[src/rtl/keypad_scan_ctrl.sv]
// 4x4 matrix keypad scanner: one-hot row drive, frame-based debounce,
// single key code per press delivered through a valid/ack handshake.
module keypad_scan_ctrl #(
  parameter int SCAN_DIV     = 4,
  parameter int DEBOUNCE_CNT = 3
) (
  input  logic       clk,
  input  logic       rst_n,
  input  logic [3:0] col_in,
  output logic [3:0] row_out,
  output logic [3:0] key_code,
  output logic       key_valid,
  input  logic       key_ack,
  output logic       key_held,
  output logic       overrun
);

  typedef enum logic [1:0] {IDLE, DB_PRESS, PRESSED, DB_RELEASE} state_t;

  state_t      state_q, state_d;
  logic [3:0]  colMeta_q, colSync_q;
  logic [15:0] divCnt_q;
  logic [1:0]  rowIdx_q;
  logic [15:0] hits_q, hitsNow;
  logic [3:0]  cand_q, cand_d;
  logic [7:0]  deb_q, deb_d;
  logic [3:0]  keyCode_q, keyCode_d;
  logic        keyValid_q, keyValid_d;
  logic        overrun_q, overrun_d;
  logic        rowEnd, frameEnd;
  logic [3:0]  colRev;
  logic [4:0]  hitCount;
  logic [3:0]  frameKey;
  logic        frameOne, frameNone;
  logic        debDone, accept;

  assign rowEnd   = (divCnt_q == 16'(SCAN_DIV - 1));
  assign frameEnd = rowEnd && (rowIdx_q == 2'd3);
  // col_in[3] is column 0, so reverse to make hit index = row*4 + col
  assign colRev   = {colSync_q[0], colSync_q[1], colSync_q[2], colSync_q[3]};

  always_comb begin
    hitsNow = hits_q;
    if (rowEnd) hitsNow[{rowIdx_q, 2'b00} +: 4] = colRev;
  end

  always_comb begin
    hitCount = 5'd0;
    frameKey = 4'd0;
    for (int i = 0; i < 16; i++) begin
      if (hitsNow[i]) begin
        hitCount = hitCount + 5'd1;
        frameKey = 4'(i);
      end
    end
  end

  assign frameOne  = frameEnd && (hitCount == 5'd1);
  assign frameNone = frameEnd && (hitCount == 5'd0);
  assign debDone   = (deb_q >= 8'(DEBOUNCE_CNT - 1));

  always_ff @(posedge clk or negedge rst_n) begin
    if (!rst_n) begin
      colMeta_q <= 4'd0;
      colSync_q <= 4'd0;
      divCnt_q  <= 16'd0;
      rowIdx_q  <= 2'd0;
      hits_q    <= 16'd0;
    end else begin
      colMeta_q <= col_in;
      colSync_q <= colMeta_q;
      if (rowEnd) begin
        divCnt_q <= 16'd0;
        rowIdx_q <= rowIdx_q + 2'd1;
      end else begin
        divCnt_q <= divCnt_q + 16'd1;
      end
      if (frameEnd)    hits_q <= 16'd0;
      else if (rowEnd) hits_q <= hitsNow;
    end
  end

  always_ff @(posedge clk or negedge rst_n) begin
    if (!rst_n) begin
      state_q    <= IDLE;
      cand_q     <= 4'd0;
      deb_q      <= 8'd0;
      keyCode_q  <= 4'd0;
      keyValid_q <= 1'b0;
      overrun_q  <= 1'b0;
    end else begin
      state_q    <= state_d;
      cand_q     <= cand_d;
      deb_q      <= deb_d;
      keyCode_q  <= keyCode_d;
      keyValid_q <= keyValid_d;
      overrun_q  <= overrun_d;
    end
  end

  // Debounce FSM only advances on the end-of-frame cycle
  always_comb begin
    state_d = state_q;
    cand_d  = cand_q;
    deb_d   = deb_q;
    accept  = 1'b0;
    if (frameEnd) begin
      unique case (state_q)
        IDLE: begin
          if (frameOne) begin
            cand_d = frameKey;
            deb_d  = 8'd1;
            if (DEBOUNCE_CNT == 1) begin
              state_d = PRESSED;
              accept  = 1'b1;
            end else begin
              state_d = DB_PRESS;
            end
          end
        end
        DB_PRESS: begin
          if (frameOne && frameKey == cand_q) begin
            deb_d = deb_q + 8'd1;
            if (debDone) begin
              state_d = PRESSED;
              accept  = 1'b1;
            end
          end else if (frameOne) begin
            cand_d = frameKey;
            deb_d  = 8'd1;
          end else begin
            state_d = IDLE;
          end
        end
        PRESSED: begin
          if (!(frameOne && frameKey == cand_q)) begin
            deb_d   = 8'd1;
            state_d = (DEBOUNCE_CNT == 1) ? IDLE : DB_RELEASE;
          end
        end
        DB_RELEASE: begin
          if (frameNone) begin
            deb_d = deb_q + 8'd1;
            if (debDone) state_d = IDLE;
          end else if (frameOne && frameKey == cand_q) begin
            state_d = PRESSED;
          end else begin
            deb_d = 8'd1;
          end
        end
        default: state_d = IDLE;
      endcase
    end
  end

  // A coincident ack frees the slot, so the new key loads without overrun
  always_comb begin
    keyCode_d  = keyCode_q;
    keyValid_d = keyValid_q;
    overrun_d  = overrun_q;
    if (key_ack && keyValid_q) begin
      keyValid_d = 1'b0;
      overrun_d  = 1'b0;
    end
    if (accept) begin
      if (!keyValid_q || key_ack) begin
        keyCode_d  = frameKey;
        keyValid_d = 1'b1;
      end else begin
        overrun_d = 1'b1;
      end
    end
  end

  always_comb begin
    row_out   = 4'b1000 >> rowIdx_q;
    key_held  = (state_q == PRESSED) || (state_q == DB_RELEASE);
    key_code  = keyCode_q;
    key_valid = keyValid_q;
    overrun   = overrun_q;
  end

endmodule

[config.mk]
export PLATFORM = ihp-sg13g2
export DESIGN_NAME = keypad_scan_ctrl
export DESIGN_NICKNAME = d
export VERILOG_FILES = /design/src/rtl/keypad_scan_ctrl.sv
export SDC_FILE = /design/constraint.sdc
export NUM_CORES = 1
export LEC_CHECK = 0
export BUFFER_PORTS_ARGS = -buffer_cell sg13g2_buf_1
export CORE_UTILIZATION = 58
export CTS_BUF_LIST = sg13g2_buf_2 sg13g2_buf_4 sg13g2_buf_8
export DETAILED_ROUTE_END_ITERATION = 12
export PLACE_DENSITY = 0.84
export SYNTH_ARGS = -nofsm -noshare
export SYNTH_HDL_FRONTEND = slang
export SYNTH_SLANG_ARGS = --single-unit
[constraint.sdc]
create_clock -name clk -period 4.85 [get_ports clk]
set_input_delay 0.485 -clock clk [delete_from_list [all_inputs] [get_ports clk]]
set_output_delay 0.485 -clock clk [all_outputs]
set_load 0.005 [all_outputs]
[ihp-sg13g2_excerpts/config.mk]
# From ihp-sg13g2/config.mk (excerpt)
# The design's config.mk overrides what is set with ?=.
export DONT_USE_CELLS += \
sg13g2_lgcp_1 \
sg13g2_sighold \
sg13g2_slgcp_1 \
sg13g2_dfrbp_2
export CORE_MARGIN ?= 17.5
export PLACE_DENSITY ?= 0.65
export MIN_ROUTING_LAYER    ?= Metal2
export MAX_ROUTING_LAYER    ?= Metal5
[ihp-sg13g2_excerpts/tech.lef]
# From ihp-sg13g2/lef/sg13g2_tech.lef (excerpt)
LAYER Metal2
  TYPE ROUTING ;
  DIRECTION VERTICAL ;
  PITCH 0.48 ;
  WIDTH 0.20 ;
END Metal2
LAYER Metal3
  TYPE ROUTING ;
  DIRECTION HORIZONTAL ;
  PITCH 0.42 ;
  WIDTH 0.20 ;
END Metal3
LAYER Metal4
  TYPE ROUTING ;
  DIRECTION VERTICAL ;
  PITCH 0.48 ;
  WIDTH 0.20 ;
END Metal4
LAYER Metal5
  TYPE ROUTING ;
  DIRECTION HORIZONTAL ;
  PITCH 0.42 ;
  WIDTH 0.20 ;
END Metal5
# From ihp-sg13g2/lef/sg13g2_stdcell.lef (excerpt)
SITE CoreSite
  CLASS CORE ;
  SIZE 0.48 BY 3.78 ;
END CoreSite
[ihp-sg13g2_excerpts/setRC.tcl]
# From ihp-sg13g2/setRC.tcl (excerpt)
# Resistance in kohm and capacitance in pF, per um of wire. Final timing uses extracted values instead.
set_layer_rc -layer Metal2 -resistance 2.53519E-03 -capacitance 1.69121E-04
set_layer_rc -layer Metal3 -resistance 1.54329E-03 -capacitance 1.82832E-04
set_layer_rc -layer Metal4 -resistance 6.31424E-04 -capacitance 1.66454E-04
set_layer_rc -layer Metal5 -resistance 6.84051E-04 -capacitance 8.57431E-05
set_wire_rc -signal -resistance 2.07259E-03 -capacitance 1.73072E-04
set_wire_rc -clock -resistance 2.48603E-03 -capacitance 1.44812E-04
[ihp-sg13g2_excerpts/cells.lib]
/* Parts of the Liberty data used for synthesis and timing (excerpt, values as in the source). It
   holds, for a selection of cell families, the type with the most instances after synthesis (run
   1). It also covers part of the worst setup path after layout (run 1). Some of that path's arcs
   have their delay table, in full. Other cells, attributes and tables are omitted. */
/* ihp-sg13g2/lib/sg13g2_stdcell_typ_1p20V_25C.lib */
library (sg13g2_stdcell_typ_1p20V_25C) {
  delay_model : table_lookup;
  capacitive_load_unit (1,pf);
  leakage_power_unit : "1pW";
  time_unit : "1ns";
  voltage_unit : "1V";
  nom_temperature : 25;
  nom_voltage : 1.2;
  operating_conditions (sg13g2_stdcell_typ_1p20V_25C) {
    process : 1;
    temperature : 25;
    voltage : 1.2;
  }
  lu_table_template (TIMING_DELAY_7x7ds1) {
    variable_1 : input_net_transition;
    variable_2 : total_output_net_capacitance;
  }
  cell (sg13g2_buf_1) {
    area : 7.2576;
    pin (X) {
      direction : "output";
      function : "A";
      max_capacitance : 0.3;
      timing () {
        related_pin : "A";
        timing_sense : positive_unate;
        timing_type : combinational;
        cell_rise (TIMING_DELAY_7x7ds1) {
          index_1 ("0.0186, 0.0966, 0.174, 0.3294, 0.6408, 1.263, 2.5074");
          index_2 ("0.001, 0.0234, 0.039, 0.0648, 0.108, 0.18, 0.3");
          values ( \
            "0.0497009, 0.115315, 0.158891, 0.230819, 0.350969, 0.551218, 0.884669", \
            "0.0829743, 0.149228, 0.192875, 0.26469, 0.385024, 0.585176, 0.91895", \
            "0.103788, 0.170779, 0.214343, 0.286279, 0.406452, 0.606907, 0.940268", \
            "0.132908, 0.202704, 0.246186, 0.317797, 0.437829, 0.63809, 0.971759", \
            "0.172056, 0.249008, 0.292117, 0.363637, 0.483223, 0.683356, 1.01661", \
            "0.224761, 0.315172, 0.358203, 0.429152, 0.5489, 0.747993, 1.08054", \
            "0.295565, 0.406667, 0.45348, 0.525325, 0.64542, 0.845755, 1.1786" \
          );
        }
      }
    }
    pin (A) {
      direction : "input";
      capacitance : 0.00226339;
      rise_capacitance : 0.00229273;
      fall_capacitance : 0.00223405;
    }
  }
  cell (sg13g2_dfrbpq_1) {
    area : 48.9888;
    cell_leakage_power : 510.516;
    pin (Q) {
      direction : "output";
      function : "IQ";
      max_capacitance : 0.3;
    }
    pin (CLK) {
      direction : "input";
      capacitance : 0.00276968;
      rise_capacitance : 0.00296935;
      fall_capacitance : 0.00253673;
    }
    pin (D) {
      direction : "input";
      capacitance : 0.00141962;
      rise_capacitance : 0.00140953;
      fall_capacitance : 0.00142972;
    }
    pin (RESET_B) {
      direction : "input";
      capacitance : 0.00508666;
      rise_capacitance : 0.00509659;
      fall_capacitance : 0.00507838;
    }
    ff (IQ,IQN) {
      clear : "RESET_B'";
      clocked_on : "CLK";
      next_state : "D";
    }
  }
  cell (sg13g2_nand2_1) {
    area : 7.2576;
    cell_leakage_power : 81.2456;
    pin (Y) {
      direction : "output";
      function : "!(A*B)";
      max_capacitance : 0.3;
    }
    pin (A) {
      direction : "input";
      capacitance : 0.00288593;
      rise_capacitance : 0.00292764;
      fall_capacitance : 0.00284422;
    }
    pin (B) {
      direction : "input";
      capacitance : 0.00297812;
      rise_capacitance : 0.00309603;
      fall_capacitance : 0.0028602;
    }
  }
  cell (sg13g2_nor4_2) {
    area : 21.7728;
    pin (Y) {
      direction : "output";
      function : "!(A+B+C+D)";
      max_capacitance : 0.6;
      timing () {
        related_pin : "A";
        timing_sense : negative_unate;
        timing_type : combinational;
        cell_rise (TIMING_DELAY_7x7ds1) {
          index_1 ("0.0186, 0.0966, 0.174, 0.3294, 0.6408, 1.263, 2.5074");
          index_2 ("0.001, 0.0468, 0.078, 0.1296, 0.216, 0.36, 0.6");
          values ( \
            "0.111204, 0.386114, 0.570494, 0.875226, 1.38517, 2.23498, 3.65122", \
            "0.13666, 0.41212, 0.597162, 0.9026, 1.41326, 2.26325, 3.67965", \
            "0.153314, 0.431654, 0.616906, 0.92241, 1.43355, 2.28362, 3.69974", \
            "0.175937, 0.465974, 0.651832, 0.95763, 1.47227, 2.31937, 3.73643", \
            "0.202236, 0.523651, 0.715443, 1.02435, 1.53574, 2.3867, 3.80406", \
            "0.226634, 0.61119, 0.819002, 1.14323, 1.66535, 2.51877, 3.93516", \
            "0.251214, 0.738489, 0.981652, 1.3404, 1.89618, 2.77534, 4.20275" \
          );
        }
      }
    }
    pin (A) {
      direction : "input";
      capacitance : 0.00575888;
      rise_capacitance : 0.00569235;
      fall_capacitance : 0.0058254;
    }
    pin (B) {
      direction : "input";
      capacitance : 0.00571716;
      rise_capacitance : 0.00569981;
      fall_capacitance : 0.0057345;
    }
    pin (C) {
      direction : "input";
      capacitance : 0.00567206;
      rise_capacitance : 0.00570015;
      fall_capacitance : 0.00564397;
    }
    pin (D) {
      direction : "input";
      capacitance : 0.00553397;
      rise_capacitance : 0.00571868;
      fall_capacitance : 0.00534926;
    }
  }
  cell (sg13g2_o21ai_1) {
    area : 9.072;
    cell_leakage_power : 126.64;
    pin (Y) {
      direction : "output";
      function : "!((A1+A2)*B1)";
      max_capacitance : 0.3;
    }
    pin (A1) {
      direction : "input";
      capacitance : 0.00337155;
      rise_capacitance : 0.00346418;
      fall_capacitance : 0.00327892;
    }
    pin (A2) {
      direction : "input";
      capacitance : 0.0033406;
      rise_capacitance : 0.00352754;
      fall_capacitance : 0.00315366;
    }
    pin (B1) {
      direction : "input";
      capacitance : 0.00320963;
      rise_capacitance : 0.00329962;
      fall_capacitance : 0.00311964;
    }
  }
  cell (sg13g2_xnor2_1) {
    area : 14.5152;
    pin (Y) {
      direction : "output";
      function : "!(A^B)";
      max_capacitance : 0.3;
      timing () {
        related_pin : "A";
        timing_sense : non_unate;
        timing_type : combinational;
        cell_fall (TIMING_DELAY_7x7ds1) {
          index_1 ("0.0186, 0.0966, 0.174, 0.3294, 0.6408, 1.263, 2.5074");
          index_2 ("0.001, 0.0234, 0.039, 0.0648, 0.108, 0.18, 0.3");
          values ( \
            "0.0484446, 0.143705, 0.208369, 0.315082, 0.493501, 0.790725, 1.28599", \
            "0.0771565, 0.180533, 0.245791, 0.352727, 0.531286, 0.828727, 1.32394", \
            "0.0959418, 0.212407, 0.280224, 0.388321, 0.567113, 0.86474, 1.36094", \
            "0.121883, 0.265173, 0.340749, 0.455482, 0.637752, 0.935898, 1.43133", \
            "0.155637, 0.347975, 0.440099, 0.571461, 0.76965, 1.07788, 1.57575", \
            "0.196642, 0.470174, 0.590158, 0.755653, 0.989255, 1.33343, 1.85695", \
            "0.25427, 0.635361, 0.806141, 1.02867, 1.32892, 1.74617, 2.34417" \
          );
        }
      }
    }
    pin (A) {
      direction : "input";
      capacitance : 0.00562179;
      rise_capacitance : 0.00565498;
      fall_capacitance : 0.0055886;
    }
    pin (B) {
      direction : "input";
      capacitance : 0.00508831;
      rise_capacitance : 0.00510961;
      fall_capacitance : 0.00506701;
    }
  }
}
Use of the excerpt's cells after synthesis (run 1)

Cells by type:

| cell                          | number | total area (µm²) |
|---|---|---|
| dfrbpq_1                      | 62     | 3037.3 |
| nand2_1                       | 47     | 341.1 |
| o21ai_1                       | 45     | 408.2 |
| xnor2_1                       | 35     | 508.0 |
| buf_1                         | 31     | 225.0 |
| nor4_2                        | 2      | 43.5 |
| types not in the excerpt (25) | 284    | 2922.5 |
| total                         | 506    | 7485.7 |

Slew, load and delay along the final worst setup path (run 1)

With extracted wires. A load is pins plus wire; the timer also models wire resistance, so a delay can differ from the table's value at that load.

Path kind: register -> register
Launch clock arrival: 0.3291 ns

Arcs:

| cell     | pins   | edge in and out | wire delay to the input (ns) | slew at the input (ns) | fanout | output load (pF) | cell delay (ns) | output arrival (ns) |
|---|---|---|---|---|---|---|---|---|
| dfrbpq_1 | CLK->Q | rise->fall      | 0.0000                       | 0.0310                 | 4      | 0.0243           | 0.2169          | 0.5461 |
| nor4_2   | A->Y   | fall->rise      | 0.0003                       | 0.0803                 | 2      | 0.0092           | 0.1808          | 0.7272 |
| nand3_1  | B->Y   | rise->fall      | 0.0000                       | 0.1397                 | 4      | 0.0188           | 0.2094          | 0.9366 |
| nor4_2   | D->Y   | fall->rise      | 0.0002                       | 0.1867                 | 7      | 0.0331           | 0.3101          | 1.2469 |
| buf_1    | A->X   | rise->rise      | 0.0004                       | 0.3328                 | 6      | 0.0334           | 0.2308          | 1.4781 |
| mux2_1   | S->X   | rise->fall      | 0.0004                       | 0.1430                 | 1      | 0.0056           | 0.1984          | 1.6768 |
| xor2_1   | B->X   | fall->fall      | 0.0000                       | 0.0440                 | 1      | 0.0060           | 0.1047          | 1.7815 |
| xnor2_1  | B->Y   | fall->rise      | 0.0000                       | 0.0581                 | 7      | 0.0351           | 0.2659          | 2.0475 |
| xnor2_1  | A->Y   | rise->fall      | 0.0005                       | 0.3105                 | 2      | 0.0076           | 0.1600          | 2.2080 |
| o21ai_1  | A1->Y  | fall->rise      | 0.0001                       | 0.0923                 | 6      | 0.0226           | 0.2483          | 2.4564 |
| nor2_1   | B->Y   | rise->fall      | 0.0002                       | 0.2494                 | 2      | 0.0098           | 0.1079          | 2.5645 |
| a221oi_1 | A2->Y  | fall->rise      | 0.0001                       | 0.0776                 | 1      | 0.0060           | 0.1859          | 2.7505 |
| xnor2_1  | B->Y   | rise->rise      | 0.0000                       | 0.1419                 | 5      | 0.0206           | 0.2174          | 2.9679 |
| o21ai_1  | B1->Y  | rise->fall      | 0.0003                       | 0.2043                 | 3      | 0.0121           | 0.1359          | 3.1041 |
| a221oi_1 | B2->Y  | fall->rise      | 0.0001                       | 0.1101                 | 6      | 0.0269           | 0.3729          | 3.4771 |
| nand4_1  | C->Y   | rise->fall      | 0.0004                       | 0.3877                 | 7      | 0.0314           | 0.4410          | 3.9184 |
| and2_1   | A->X   | fall->fall      | 0.0005                       | 0.3848                 | 2      | 0.0073           | 0.1650          | 4.0839 |
| a21o_1   | A2->X  | fall->fall      | 0.0000                       | 0.0430                 | 1      | 0.0031           | 0.1163          | 4.2002 |

Data arrival time: 4.2002 ns
Required time: 5.0654 ns
Setup slack: 0.8651 ns

==> results of run 1 <==
[power by group]
group / internal, uW / switching (uW)
logic: 19.8 / 21.4
registers: 714 / 11.2
clock network: 249 / 145
[placed cells by master (no fill, tap or decap), drive strengths merged, types with 7 or more instances in the layout]
cell type,instances
dfrbpq,62
buf,59
nand2,48
o21ai,45
nor2,37
xnor2,35
mux2,32
inv,31
a21oi,28
nand3,21
and2,19
a21o,19
nand2b,17
nor3,14
a22oi,14
xor2,10
or2,9
nor4,9
nor2b,7
[through the flow]
step / total power (uW) / setup slack (ns)
finish: 1160 / 0.865
global route: 1200 / 0.392
CTS: 1170 / 0.915
detailed placement: 772 / 0.946
global placement: 771 / 1.08
floorplan: 755 / 1.65
[cell usage after synthesis]
library cell / number / share of area (%)
dfrbpq_1: 62 / 41
nand2_1: 47 / 4.6
o21ai_1: 45 / 5.5
nor2_1: 37 / 3.6
xnor2_1: 35 / 6.8
buf_1: 31 / 3.0
mux2_1: 31 / 7.5
inv_1: 29 / 2.1
a21oi_1: 27 / 3.3
nand3_1: 21 / 2.5
a21o_1: 19 / 3.2
and2_1: 19 / 2.3
nand2b_1: 17 / 2.1
a22oi_1: 14 / 2.0
nor3_1: 14 / 1.7
xor2_1: 10 / 1.9
or2_1: 9 / 1.1
nor2b_1: 7 / 0.85
nor4_1: 7 / 1.0
nand4_1: 5 / 0.73
buf_2: 4 / 0.48
or3_1: 3 / 0.51
a221oi_1: 2 / 0.39
and4_1: 2 / 0.39
nand3b_1: 2 / 0.34
nor4_2: 2 / 0.58
a21oi_2: 1 / 0.19
and3_1: 1 / 0.17
mux2_2: 1 / 0.27
nand2_2: 1 / 0.15
or4_1: 1 / 0.19
[sequential cells by signal, indices dropped and copies added, names as in the netlist]
name	cells
overrun	1
key_code	4
state_q	2
key_valid	1
colMeta_q	4
deb_q	8
rowIdx_q	2
divCnt_q	16
cand_q	4
hits_q	16
colSync_q	4
[layout make-up]
type                            count  area, um2  share of cell area (%)
Inverter                           29        158                    1.99
Clock buffer                       17        392                    4.94
Clock inverter                      2       10.9                   0.137
Timing Repair Buffer               42        305                    3.84
Sequential cell                    62       3040                    38.3
Multi-Input combinational cell    380       4030                    50.8
[layer usage]
layer	track usage [%]	share of wire, %	vias up
Metal2	21.1	51	1614
Metal1	-	-	1816
Metal3	12.5	44	136
Metal4	0.0834	5.2	0
Metal5	0	0	-
[cell families after synthesis]
logic type | Yosys count | synth area share (%)
buffers and inverters | 64 | 5.60
XOR/XNOR | 45 | 8.73
flip-flops | 62 | 40.6
multiplexers | 32 | 7.78
AO/OA/AOI/OAI | 108 | 14.6
AND/OR/NAND/NOR | 195 | 22.8
[worst max-delay path, stage by stage (launching register included)]
cell	delay, ns
dfrbpq_1	0.22
nor4_2	0.18
nand3_1	0.21
nor4_2	0.31
buf_1	0.23
mux2_1	0.20
xor2_1	0.10
xnor2_1	0.27
xnor2_1	0.16
o21ai_1	0.25
nor2_1	0.11
a221oi_1	0.19
xnor2_1	0.22
o21ai_1	0.14
a221oi_1	0.37
nand4_1	0.44
and2_1	0.17
a21o_1	0.12
[how the worst min path moves through the flow]
| stage | startpoint | endpoint | slack [ns] | cells after the start |
|---|---|---|---|---|
| 6_report | colMeta_q[1]$_DFF_PN0_ | colSync_q[1]$_DFF_PN0_ | 0.20 | 0 |
| 5_1_grt | col_in[1] | colMeta_q[1]$_DFF_PN0_ | 0.20 | 1 |
| 4_1_cts | colMeta_q[1]$_DFF_PN0_ | colSync_q[1]$_DFF_PN0_ | 0.20 | 0 |
| 3_5_place_dp | colMeta_q[1]$_DFF_PN0_ | colSync_q[1]$_DFF_PN0_ | 0.19 | 0 |
| 3_3_place_gp | colMeta_q[2]$_DFF_PN0_ | colSync_q[2]$_DFF_PN0_ | 0.19 | 0 |
| 2_1_floorplan | colMeta_q[0]$_DFF_PN0_ | colSync_q[0]$_DFF_PN0_ | 0.18 | 0 |
==> results by group, run 1 <==
Status
  – Status: finished with violations
  – Violated checks: max-fanout violations

STA
  – Fin crit period: between 3 and 4 ns
  – RSZ-0062 raised after global routing: false
  – Setup violations, final: 0
  – Setup TNS: 0 ns
  – Clock Skew: ~0.0048 ns
  – Least-Margin Pin Slew: about 0.46 ns
  – Maximum clock rate: between 0.2 and 0.3 GHz
  – Period Utilization, post-route: between 80% and 90%
  – Relative slew slack: approximately four fifths
  – Count of pins over their slew limit: 0
  – Pins over their fanout limit: 1
  – Hold Fails Final Rpt: 0
  – Final hold slack: approximately 0.2 ns

CTS
  – Resize count post-CTS: 0
  – Post-CTS Setup Inserts: 0
  – Clock-pin transition on the worst setup and hold timing paths: 0.03 ns
  – Worst-Skew Late Latency: around 0.33 ns
  – CTS Hold Bufs: 0
  – Number of H-tree levels: 4
  – CTS root buf: buf_4
  – Clk sink count: between 60 and 70
  – Num CTS Buffers: 17
  – Clock tree from TritonCTS: built
  – Clock Tree Buf Depth: 2

Placement
  – Detailed Place HPWL: roughly 9600 um
  – Placed Area: approximately 7500 um2
  – Final GP Congestion: 0.485
  – Port Buf Inserts: 17
  – Dpl cells: ~500

Floorplan
  – Die Area: ~22000 um2
  – FP Rows: 29
  – Num tapcells: 0
  – I/O pin cnt: 18
  – Die W: ~150 um
  – Initial Util: 60.3%
  – Die Ht: between 100 and 150 um
  – Core Region: between 10000 and 15000 um2

Critical path
  – End of the critical path: deb_q[0]$_DFFE_PN0P_
  – Crit path DAT: between 4 and 5 ns
  – Critical path required time: between 5 and 6 ns
  – Setup crit end kind: flop
  – Worst R2R Start: divCnt_q[8]$_DFF_PN0_
  – Crit Path Class: flop to flop
  – Worst Reg-to-Reg Cells: 17
  – Setup slack, reg-to-reg: approximately 0.87 ns
  – Critical Path Start: divCnt_q[8]$_DFF_PN0_
  – Worst setup SP type: flop
  – Worst flop-to-flop path endpoint: deb_q[0]$_DFFE_PN0P_
  – CP max FO: 7

Pwr
  – PD cells: 146 nW/um2
  – Leak: roughly 0.33 uW
  – Maximum vdd drop: about 2300 uV

Drt
  – Drt pass-1 iters: 4
  – Drt drc: 0
  – Drt wl/cell: ~23 um
  – Final WL: about 12000 um
  – Post-DRT Antenna Nets: 0
  – Vias: roughly 3600
  – Via density per instance: between 6 and 7
  – Drt initial violations: between 300 and 400
  – DR WL Metal3: 5500 um
  – WL Metal2: roughly 6300 um
  – Metal4 WL: 648 um

Cells and area
  – Proportion of layout cells with a drive suffix above 1: ~4.1%
  – P&R area growth vs syn: 5.96%
  – Layout net count: between 500 and 600
  – Fillers: a little under 600
  – # diodes: 0
  – Final Instance Count excl. Fillers: about 530
  – Post-route cell area: 7930 um2
  – Fin util: 63.9%

Synthesis
  – Yosys reg bits: 62
  – Syn Area/Cell: about 15 um2
  – Mapped cell area: 7490 um2
  – Register area share after synthesis: between 40% and 50%
  – Synth cell types: 31
  – Synthesized net count: between 500 and 600
  – Cell count after synthesis: 506
  – Synth Warn #: 1

Global route
  – Initial antenna violation count: 0
  – First-pass GRT wire length: between 20000 and 25000 um
  – GRT Residual Overflow: 0
  – GR Util All Layers: under 10%
  – Vias in the first global route: between 3000 and 4000
  – Largest net degree at the start of global routing: 17

Min path
  – Min-Delay Path Class: flop to flop

Job
  – Max Cap Violations: 0
Note: power is estimated with default switching activity, not from simulation.
==> run 2: changes to the inputs <==
Clock period 4.85 ns to 3.8 ns, I/O delays scaled along.
==> run 2 against run 1 <==
Clock power increased by 27%. Register-to-register slack got worse by 0.68 ns. Routed wire length increased by 7.6%. Sequential cell count is the same. Cell count up 3.2%. Highest routed layer is now Metal5. Die area unchanged. Sequential share of layout area down 0.86 points. Cell area is 2.3% higher. Clock-buffer cell count is the same. The flow still finishes with violations (max-fanout violations). Sequential power increased by 28%.
==> results by group, run 2 (same netlist as run 1, synthesis figures left out) <==
Status
  – Status: finished with violations
  – Violated checks: max-fanout violations

Drt
  – Via density per instance: 6.84 (+2.1%)
  – Drt wl/cell: 24.4 um (+4.3%)
  – Drt drc: 0 (unchanged)
  – Drt initial violations: 350 (+4.8%)
  – Final WL: 13400 um (+7.6%)
  – Post-DRT Antenna Nets: 0 (unchanged)
  – Vias: 3756 (+5.3%)
  – Drt pass-1 iters: 5 (+1)

Placement
  – Dpl cells: 517 (+0.78%)
  – Port Buf Inserts: 17 (unchanged)
  – Final GP Congestion: 0.499 (+3.0%)
  – Worst slack, placed: 0.0821 ns (-0.864 ns)
  – Detailed Place HPWL: 9820 um (+2.5%)

Critical path
  – CP Cell Sequence: nor4_2 > nand3_1 > buf_4 > nor4_2 > buf_2 > buf_2 > mux2_1 > xor2_1 > xnor2_1 > buf_1 > a21oi_1 > nor4_1 > xnor2_1 > xnor2_1 > mux2_1 > or3_1 > a221oi_1 > buf_1 > mux2_2 > o21ai_1 > nand2b_1
  – CP top delay family: simple AND/OR/NAND/NOR gates
  – Setup crit end kind: flop
  – Worst R2R Start: divCnt_q[5]$_DFF_PN0_
  – Worst setup SP type: flop
  – Most used cell, CP: xnor2_1
  – Crit path buf inv count: 5 (+4)
  – Worst path depth: 21 (+4)
  – Worst stage delay on the critical path: 0.26 ns (-0.18 ns)
  – CP max FO: 8 (+1)
  – Crit path DAT: 3.82 ns (-0.38 ns)
  – Crit-path slowest cell: mux2_2
  – Critical path required time: 4.01 ns (-1.06 ns)
  – Crit Path Class: flop to flop
  – Worst flop-to-flop path endpoint: deb_q[2]$_DFFE_PN0P_
  – End of the critical path: deb_q[2]$_DFFE_PN0P_
  – Setup slack, reg-to-reg: 0.19 ns (-0.68 ns)
  – Worst Reg-to-Reg Cells: 21 (+4)
  – Critical Path Start: divCnt_q[5]$_DFF_PN0_

Cells and area
  – Biggest regs: divCnt_q (16), hits_q (16), deb_q (8)
  – Final Instance Count excl. Fillers: 549 (+3.2%)
  – Fin util: 65.3% (+1.5 points)
  – Proportion of layout cells with a drive suffix above 1: 5.65% (+1.5 points)
  – Most frequent cells in the layout: 62 x dfrbpq_1, 55 x buf_1, 47 x nand2_1, 45 x o21ai_1, 37 x nor2_1
  – Commonest non-fill, non-tap cell in the layout: dfrbpq_1
  – # diodes: 0 (unchanged)
  – P&R area growth vs syn: 8.39%
  – Layout net count: 556 (+3.2%)

STA
  – Clock Skew: 0.00424 ns (-0.000531 ns)
  – Setup TNS: 0 ns (unchanged)
  – Maximum clock rate: 0.277 GHz (+10%)
  – Setup violations, final: 0 (unchanged)
  – Relative slew slack: 82.2% (+0.75 points)
  – Setup ws final: 0.186 ns (-0.679 ns)
  – Hold Fails Final Rpt: 0 (unchanged)
  – Fin crit period: 3.61 ns (-0.371 ns)
  – Period Utilization, post-route: 95.1% (+13 points)
  – Least-Margin Pin Slew: 0.446 ns (-0.0189 ns)
  – Pins over their fanout limit: 1 (unchanged)
  – Count of pins over their slew limit: 0 (unchanged)

CTS
  – Number of H-tree levels: 4 (unchanged)
  – Clock-pin transition on the worst setup and hold timing paths: 0.03 ns (about the same)
  – Clk sink count: 62 (unchanged)
  – Clock tree from TritonCTS: built
  – CTS root buf: buf_4
  – Num CTS Buffers: 17 (unchanged)
  – Clock Tree Buf Depth: 2 (unchanged)
  – Worst-Skew Late Latency: 0.33 ns (about the same)

Pwr
  – PD cells: 183 nW/um2 (+25%)
  – Maximum vdd drop: 2260 uV (-2.7%)
  – Leak: 0.311 uW (-6.2%)
  – Total power: 1480 uW (+28%)

Global route
  – First-pass GRT wire length: 20900 um (-0.14%)
  – Vias in the first global route: 3461 (-1.2%)
  – GR Util All Layers: 8.18% (-0.018 points)
  – Initial antenna violation count: 0 (unchanged)
  – GRT Residual Overflow: 0 (unchanged)
  – Largest net degree at the start of global routing: 17 (unchanged)

Floorplan
  – FP Rows: 29 (unchanged)
  – Die Area: 22100 um2 (unchanged)
  – Core Region: 12400 um2 (unchanged)
  – Die Ht: 149 um (unchanged)
  – Die W: 149 um (unchanged)
  – Initial Util: 60.3% (unchanged)
  – Num tapcells: 0 (unchanged)
  – I/O pin cnt: 18 (unchanged)

Job
  – Max Cap Violations: 0 (unchanged)

Min path
  – Min-Delay Path Class: input port to flop
==> run 2: power by group <==
part / switching, uW / total, uW / internal (uW)
clock: 185 / 503 / 318
sequential: 15.7 / 927 / 911
combinational: 26.5 / 51.7 / 25.2
total: 227 / 1480 / 1250
==> run 2: worst min path at each step <==
stage | end | cells past startpoint | start | slack, ns
2_1_floorplan | colSync_q[0]$_DFF_PN0_ | 0 | colMeta_q[0]$_DFF_PN0_ | 0.18
3_3_place_gp | colSync_q[0]$_DFF_PN0_ | 0 | colMeta_q[0]$_DFF_PN0_ | 0.18
3_5_place_dp | colSync_q[0]$_DFF_PN0_ | 0 | colMeta_q[0]$_DFF_PN0_ | 0.18
4_1_cts | colMeta_q[3]$_DFF_PN0_ | 1 | col_in[3] | 0.11
5_1_grt | colMeta_q[3]$_DFF_PN0_ | 1 | col_in[3] | 0.09
6_report | colMeta_q[3]$_DFF_PN0_ | 1 | col_in[3] | 0.13
==> run 2: final cells by class <==
type                       count  area (um2)
fill                         627        4300
multi-input combinational    380        4080
sequential                    62        3040
timing repair buffer          59         441
clock buffer                  17         392
inverter                      29         158
clock inverter                 2        10.9
==> run 2: per-stage QoR <==
step	hold WS [ns]	area, um2
finish	0.131	8110
global route	0.0921	8110
CTS	0.110	7960
detailed placement	0.184	7560
global placement	0.184	7560
floorplan	0.184	7490
==> run 2: layer usage <==
metal	vias up	GRT usage [%]	routed length (um)
Metal1	1849	-	-
Metal2	1716	21.8	6980
Metal3	183	11.9	5470
Metal4	8	0.188	901
Metal5	-	0	57
==> run 2: what timing repair did <==
action                                  4_1_cts  5_1_grt
endpoints found under the setup margin        0       20
setup buffers                                 0       13
resized for setup                             0        5
hold buffers                                  0        0
==> run 3: changes to the inputs <==
Settings changed: ABC_AREA set to 1, PLACE_DENSITY 0.84 to 0.85, SETUP_SLACK_MARGIN set to 0.4.
==> run 3 against run 2 <==
The run ends with max-fanout violations, negative setup slack unresolved. Combinational power rose by 52%. Utilization rose by 6.6 points. Synthesized cell count fell by 3.8%.
==> results by group, run 3 <==
Drt
  – Drt initial violations: 470 (+34%)
  – Drt drc: 0 (unchanged)
  – Post-DRT Antenna Nets: 0 (unchanged)
  – DR WL Metal3: 4520 um (-17%)
  – Drt wl/cell: 21.2 um (-13%)
  – Via density per instance: 6.16 (-10%)
  – Vias: 3770 (+0.37%)
  – Metal4 WL: 1240 um (+37%)
  – WL Metal2: 7210 um (+3.2%)
  – Final WL: 13000 um (-3.1%)
  – Drt pass-1 iters: 5 (unchanged)

STA
  – Setup ws final: -0.147 ns (-0.332 ns)
  – Final hold slack: 0.123 ns (-0.00782 ns)
  – Setup violations, final: 19 (+19)
  – Hold Fails Final Rpt: 0 (unchanged)
  – Pins over their fanout limit: 1 (unchanged)
  – RSZ-0062 raised after global routing: true
  – Maximum clock rate: 0.253 GHz (-8.4%)
  – Relative slew slack: 85.8% (+3.6 points)
  – Setup TNS: -2.13 ns (-2.13 ns)
  – Least-Margin Pin Slew: 0.356 ns (-0.0894 ns)
  – Period Utilization, post-route: 104% (+8.7 points)
  – Count of pins over their slew limit: 0 (unchanged)
  – Clock Skew: 0.00663 ns (+0.00239 ns)
  – Fin crit period: 3.95 ns (+0.332 ns)

CTS
  – Number of H-tree levels: 4 (unchanged)
  – Worst-Skew Late Latency: 0.33 ns (about the same)
  – Clk sink count: 62 (unchanged)
  – Clock Tree Buf Depth: 2 (unchanged)
  – CTS root buf: buf_4
  – Clock-pin transition on the worst setup and hold timing paths: 0.03 ns (about the same)
  – Clock tree from TritonCTS: built
  – Num CTS Buffers: 17 (unchanged)
  – CTS Hold Bufs: 0 (unchanged)

Global route
  – Top Usage Layer GRT: Metal2
  – GRT Residual Overflow: 0 (unchanged)
  – GR Util Metal4: 0.254% (+0.067 points)
  – Global-route track usage on Metal2: 25.0% (+3.2 points)
  – Initial antenna violation count: 0 (unchanged)
  – Vias in the first global route: 3345 (-3.4%)
  – Metal3 GRT Util: 10.9% (-1.0 points)
  – Largest net degree at the start of global routing: 17 (unchanged)
  – First-pass GRT wire length: 19800 um (-5.1%)
  – GR Util All Layers: 8.60% (+0.42 points)

Cells and area
  – Commonest non-fill, non-tap cell in the layout: buf_1
  – Fillers: 490 (-22%)
  – Fin util: 71.9% (+6.6 points)
  – # diodes: 0 (unchanged)
  – Biggest regs: divCnt_q (16), hits_q (16), deb_q (8)
  – Layout net count: 619 (+11%)
  – Proportion of layout cells with a drive suffix above 1: 22.9% (+17 points)
  – P&R area growth vs syn: 21.5%
  – Most frequent cells in the layout: 101 x buf_1, 81 x nand2_1, 54 x inv_1, 54 x nand2_2, 46 x dfrbpq_1
  – Post-route cell area: 8110 um2 (about the same)

Pwr
  – Total power: 1500 uW (+1.6%)
  – Switch Pwr: 248 uW (+9.2%)
  – Leak: 0.257 uW (-17%)
  – Clock power frac: 33.3% (-0.7 points)
  – Internal power: 1260 uW (+0.19%)
  – Maximum vdd drop: 2480 uV (+9.9%)
  – Part of the power in registers: 61.5% (-1.0 points)
  – Combinational group share of total power: 5.2% (+1.7 points)
  – PD cells: 186 nW/um2 (+1.6%)
  – Sw frac: 16.5% (+1.2 points)

Floorplan
  – Die Area: 20200 um2 (-8.3%)
  – Die Ht: 142 um (-4.3%)
  – FP Rows: 28 (-3.4%)
  – Num tapcells: 0 (unchanged)
  – Die W: 142 um (-4.3%)
  – Initial Util: 59.2% (-1.1 points)
  – I/O pin cnt: 18 (unchanged)
  – Core Region: 11300 um2 (-9.2%)

Critical path
  – Setup crit end kind: flop
  – Crit-path slowest cell: nand3_1
  – Crit path buf inv count: 4 (-1)
  – Worst R2R Start: divCnt_q[9]$_DFF_PN0_
  – Worst stage delay on the critical path: 0.23 ns (-0.03 ns)
  – Crit path DAT: 4.17 ns (+0.35 ns)
  – Critical path required time: 4.02 ns (about the same)
  – Crit Path Class: flop to flop
  – Worst setup SP type: flop
  – CP top delay family: simple AND/OR/NAND/NOR gates
  – Most used cell, CP: nand2_2
  – CP max FO: 4 (-4)
  – Critical Path Start: divCnt_q[9]$_DFF_PN0_

Status
  – Status: finished with violations
  – Violated checks: max-fanout violations, negative setup slack

Synthesis
  – Syn Area/Cell: 13.7 um2 (-7.4%)
  – Cell count after synthesis: 487 (-3.8%)
  – Yosys reg bits: 62 (unchanged)
  – Synth Warn #: 1 (unchanged)
  – Synthesized net count: 494 (-3.7%)
  – Most frequent cells after synthesis: 117 x nand2_1, 62 x dfrbpq_1, 58 x inv_1
  – Top-count cell post-synth: nand2_1
  – Top cells by area, synth: dfrbpq_1 46%, nand2_1 13%, nor2_1 5.0%
  – Ys flop type: dfrbpq_1
  – Top cell type's share of synthesized area: 45.5% (+4.9 points)
  – Top cell type by total area after synthesis: dfrbpq_1
  – Register area share after synthesis: 45.5% (+4.9 points)
  – Synth cell types: 28 (-9.7%)
  – Mapped cell area: 6680 um2 (-11%)

Placement
  – Placed Area: 6860 um2 (-9.2%)
  – Port Buf Inserts: 17 (unchanged)
  – Detailed Place HPWL: 8150 um (-17%)
  – Final GP Congestion: 0.455 (-8.9%)

Job
  – Max Cap Violations: 0 (unchanged)

Min path
  – Min-Delay Path Class: input port to flop
  – Hold_sp: col_in[1]
[run 3: cell count changes after synthesis, sizes merged, moves of 18 or more]
cell   previous run  this run
a21o             19         1
buf              35         6
inv              29        60
mux2             32         2
nand2            48       135
nor2             37        60
o21ai            45        25
[run 3: path summary, 6_finish.rpt]
check                                                to  slack (ns)  cells after the start
worst max-delay path             state_q[0]$_DFFE_PN0P_       -0.15                     39
max in group asynchronous        divCnt_q[13]$_DFF_PN0_        2.82                      4
worst max register to register   state_q[0]$_DFFE_PN0P_       -0.15                     39
worst min register to register   colSync_q[3]$_DFF_PN0_        0.19                      0
min in group asynchronous       key_code[2]$_DFFE_PN0P_        0.29                      1
worst min-delay path             colMeta_q[1]$_DFF_PN0_        0.12                      1
[run 3: per-layer routing]
| metal | share of wire (%) | vias to the layer above |
|---|---|---|
| Metal1 | - | 1840 |
| Metal4 | 9.5 | 2 |
| Metal5 | 0.17 | - |
| Metal3 | 35 | 235 |
| Metal2 | 55 | 1693 |
[run 3: power groups by stage]
stage	registers (uW)	clock network, uW	logic, uW
floorplan	926	0	50.2
global placement	931	0	67.2
detailed placement	932	0	68.8
CTS	925	502	75.0
global route	928	538	88.5
finish	926	501	78.4
[run 3: cell type report]
cell class	instances	area (um2)	share of cell area (%)
multi-input cells	359	3460	42.6
repair buffers	112	838	10.3
clock buffers	17	392	4.83
inverters	60	348	4.29
clock inverters	2	10.9	0.134
flip-flops and latches	62	3070	37.8
[run 3: cells by family after synthesis]
logic type / synth area share [%]
mux: 0.544
flops: 45.5
buf+inv: 5.82
compound gates: 7.31
simple gates: 34.5
xor+xnor: 6.31
[run 3: stage by stage]
stage | instances | setup slack (ns)
2_1_floorplan | 487 | 0.531
3_3_place_gp | 514 | 0.184
3_5_place_dp | 514 | -0.0681
4_1_cts | 590 | 0.319
5_1_grt | 612 | -0.426
6_report | 612 | -0.147
[run 3: what timing repair did]
item	in CTS	in global routing
gates cloned	0	0
endpoints found under the setup margin	20	20
pin swaps	51	52
resized for setup	60	21
setup buffers	57	22
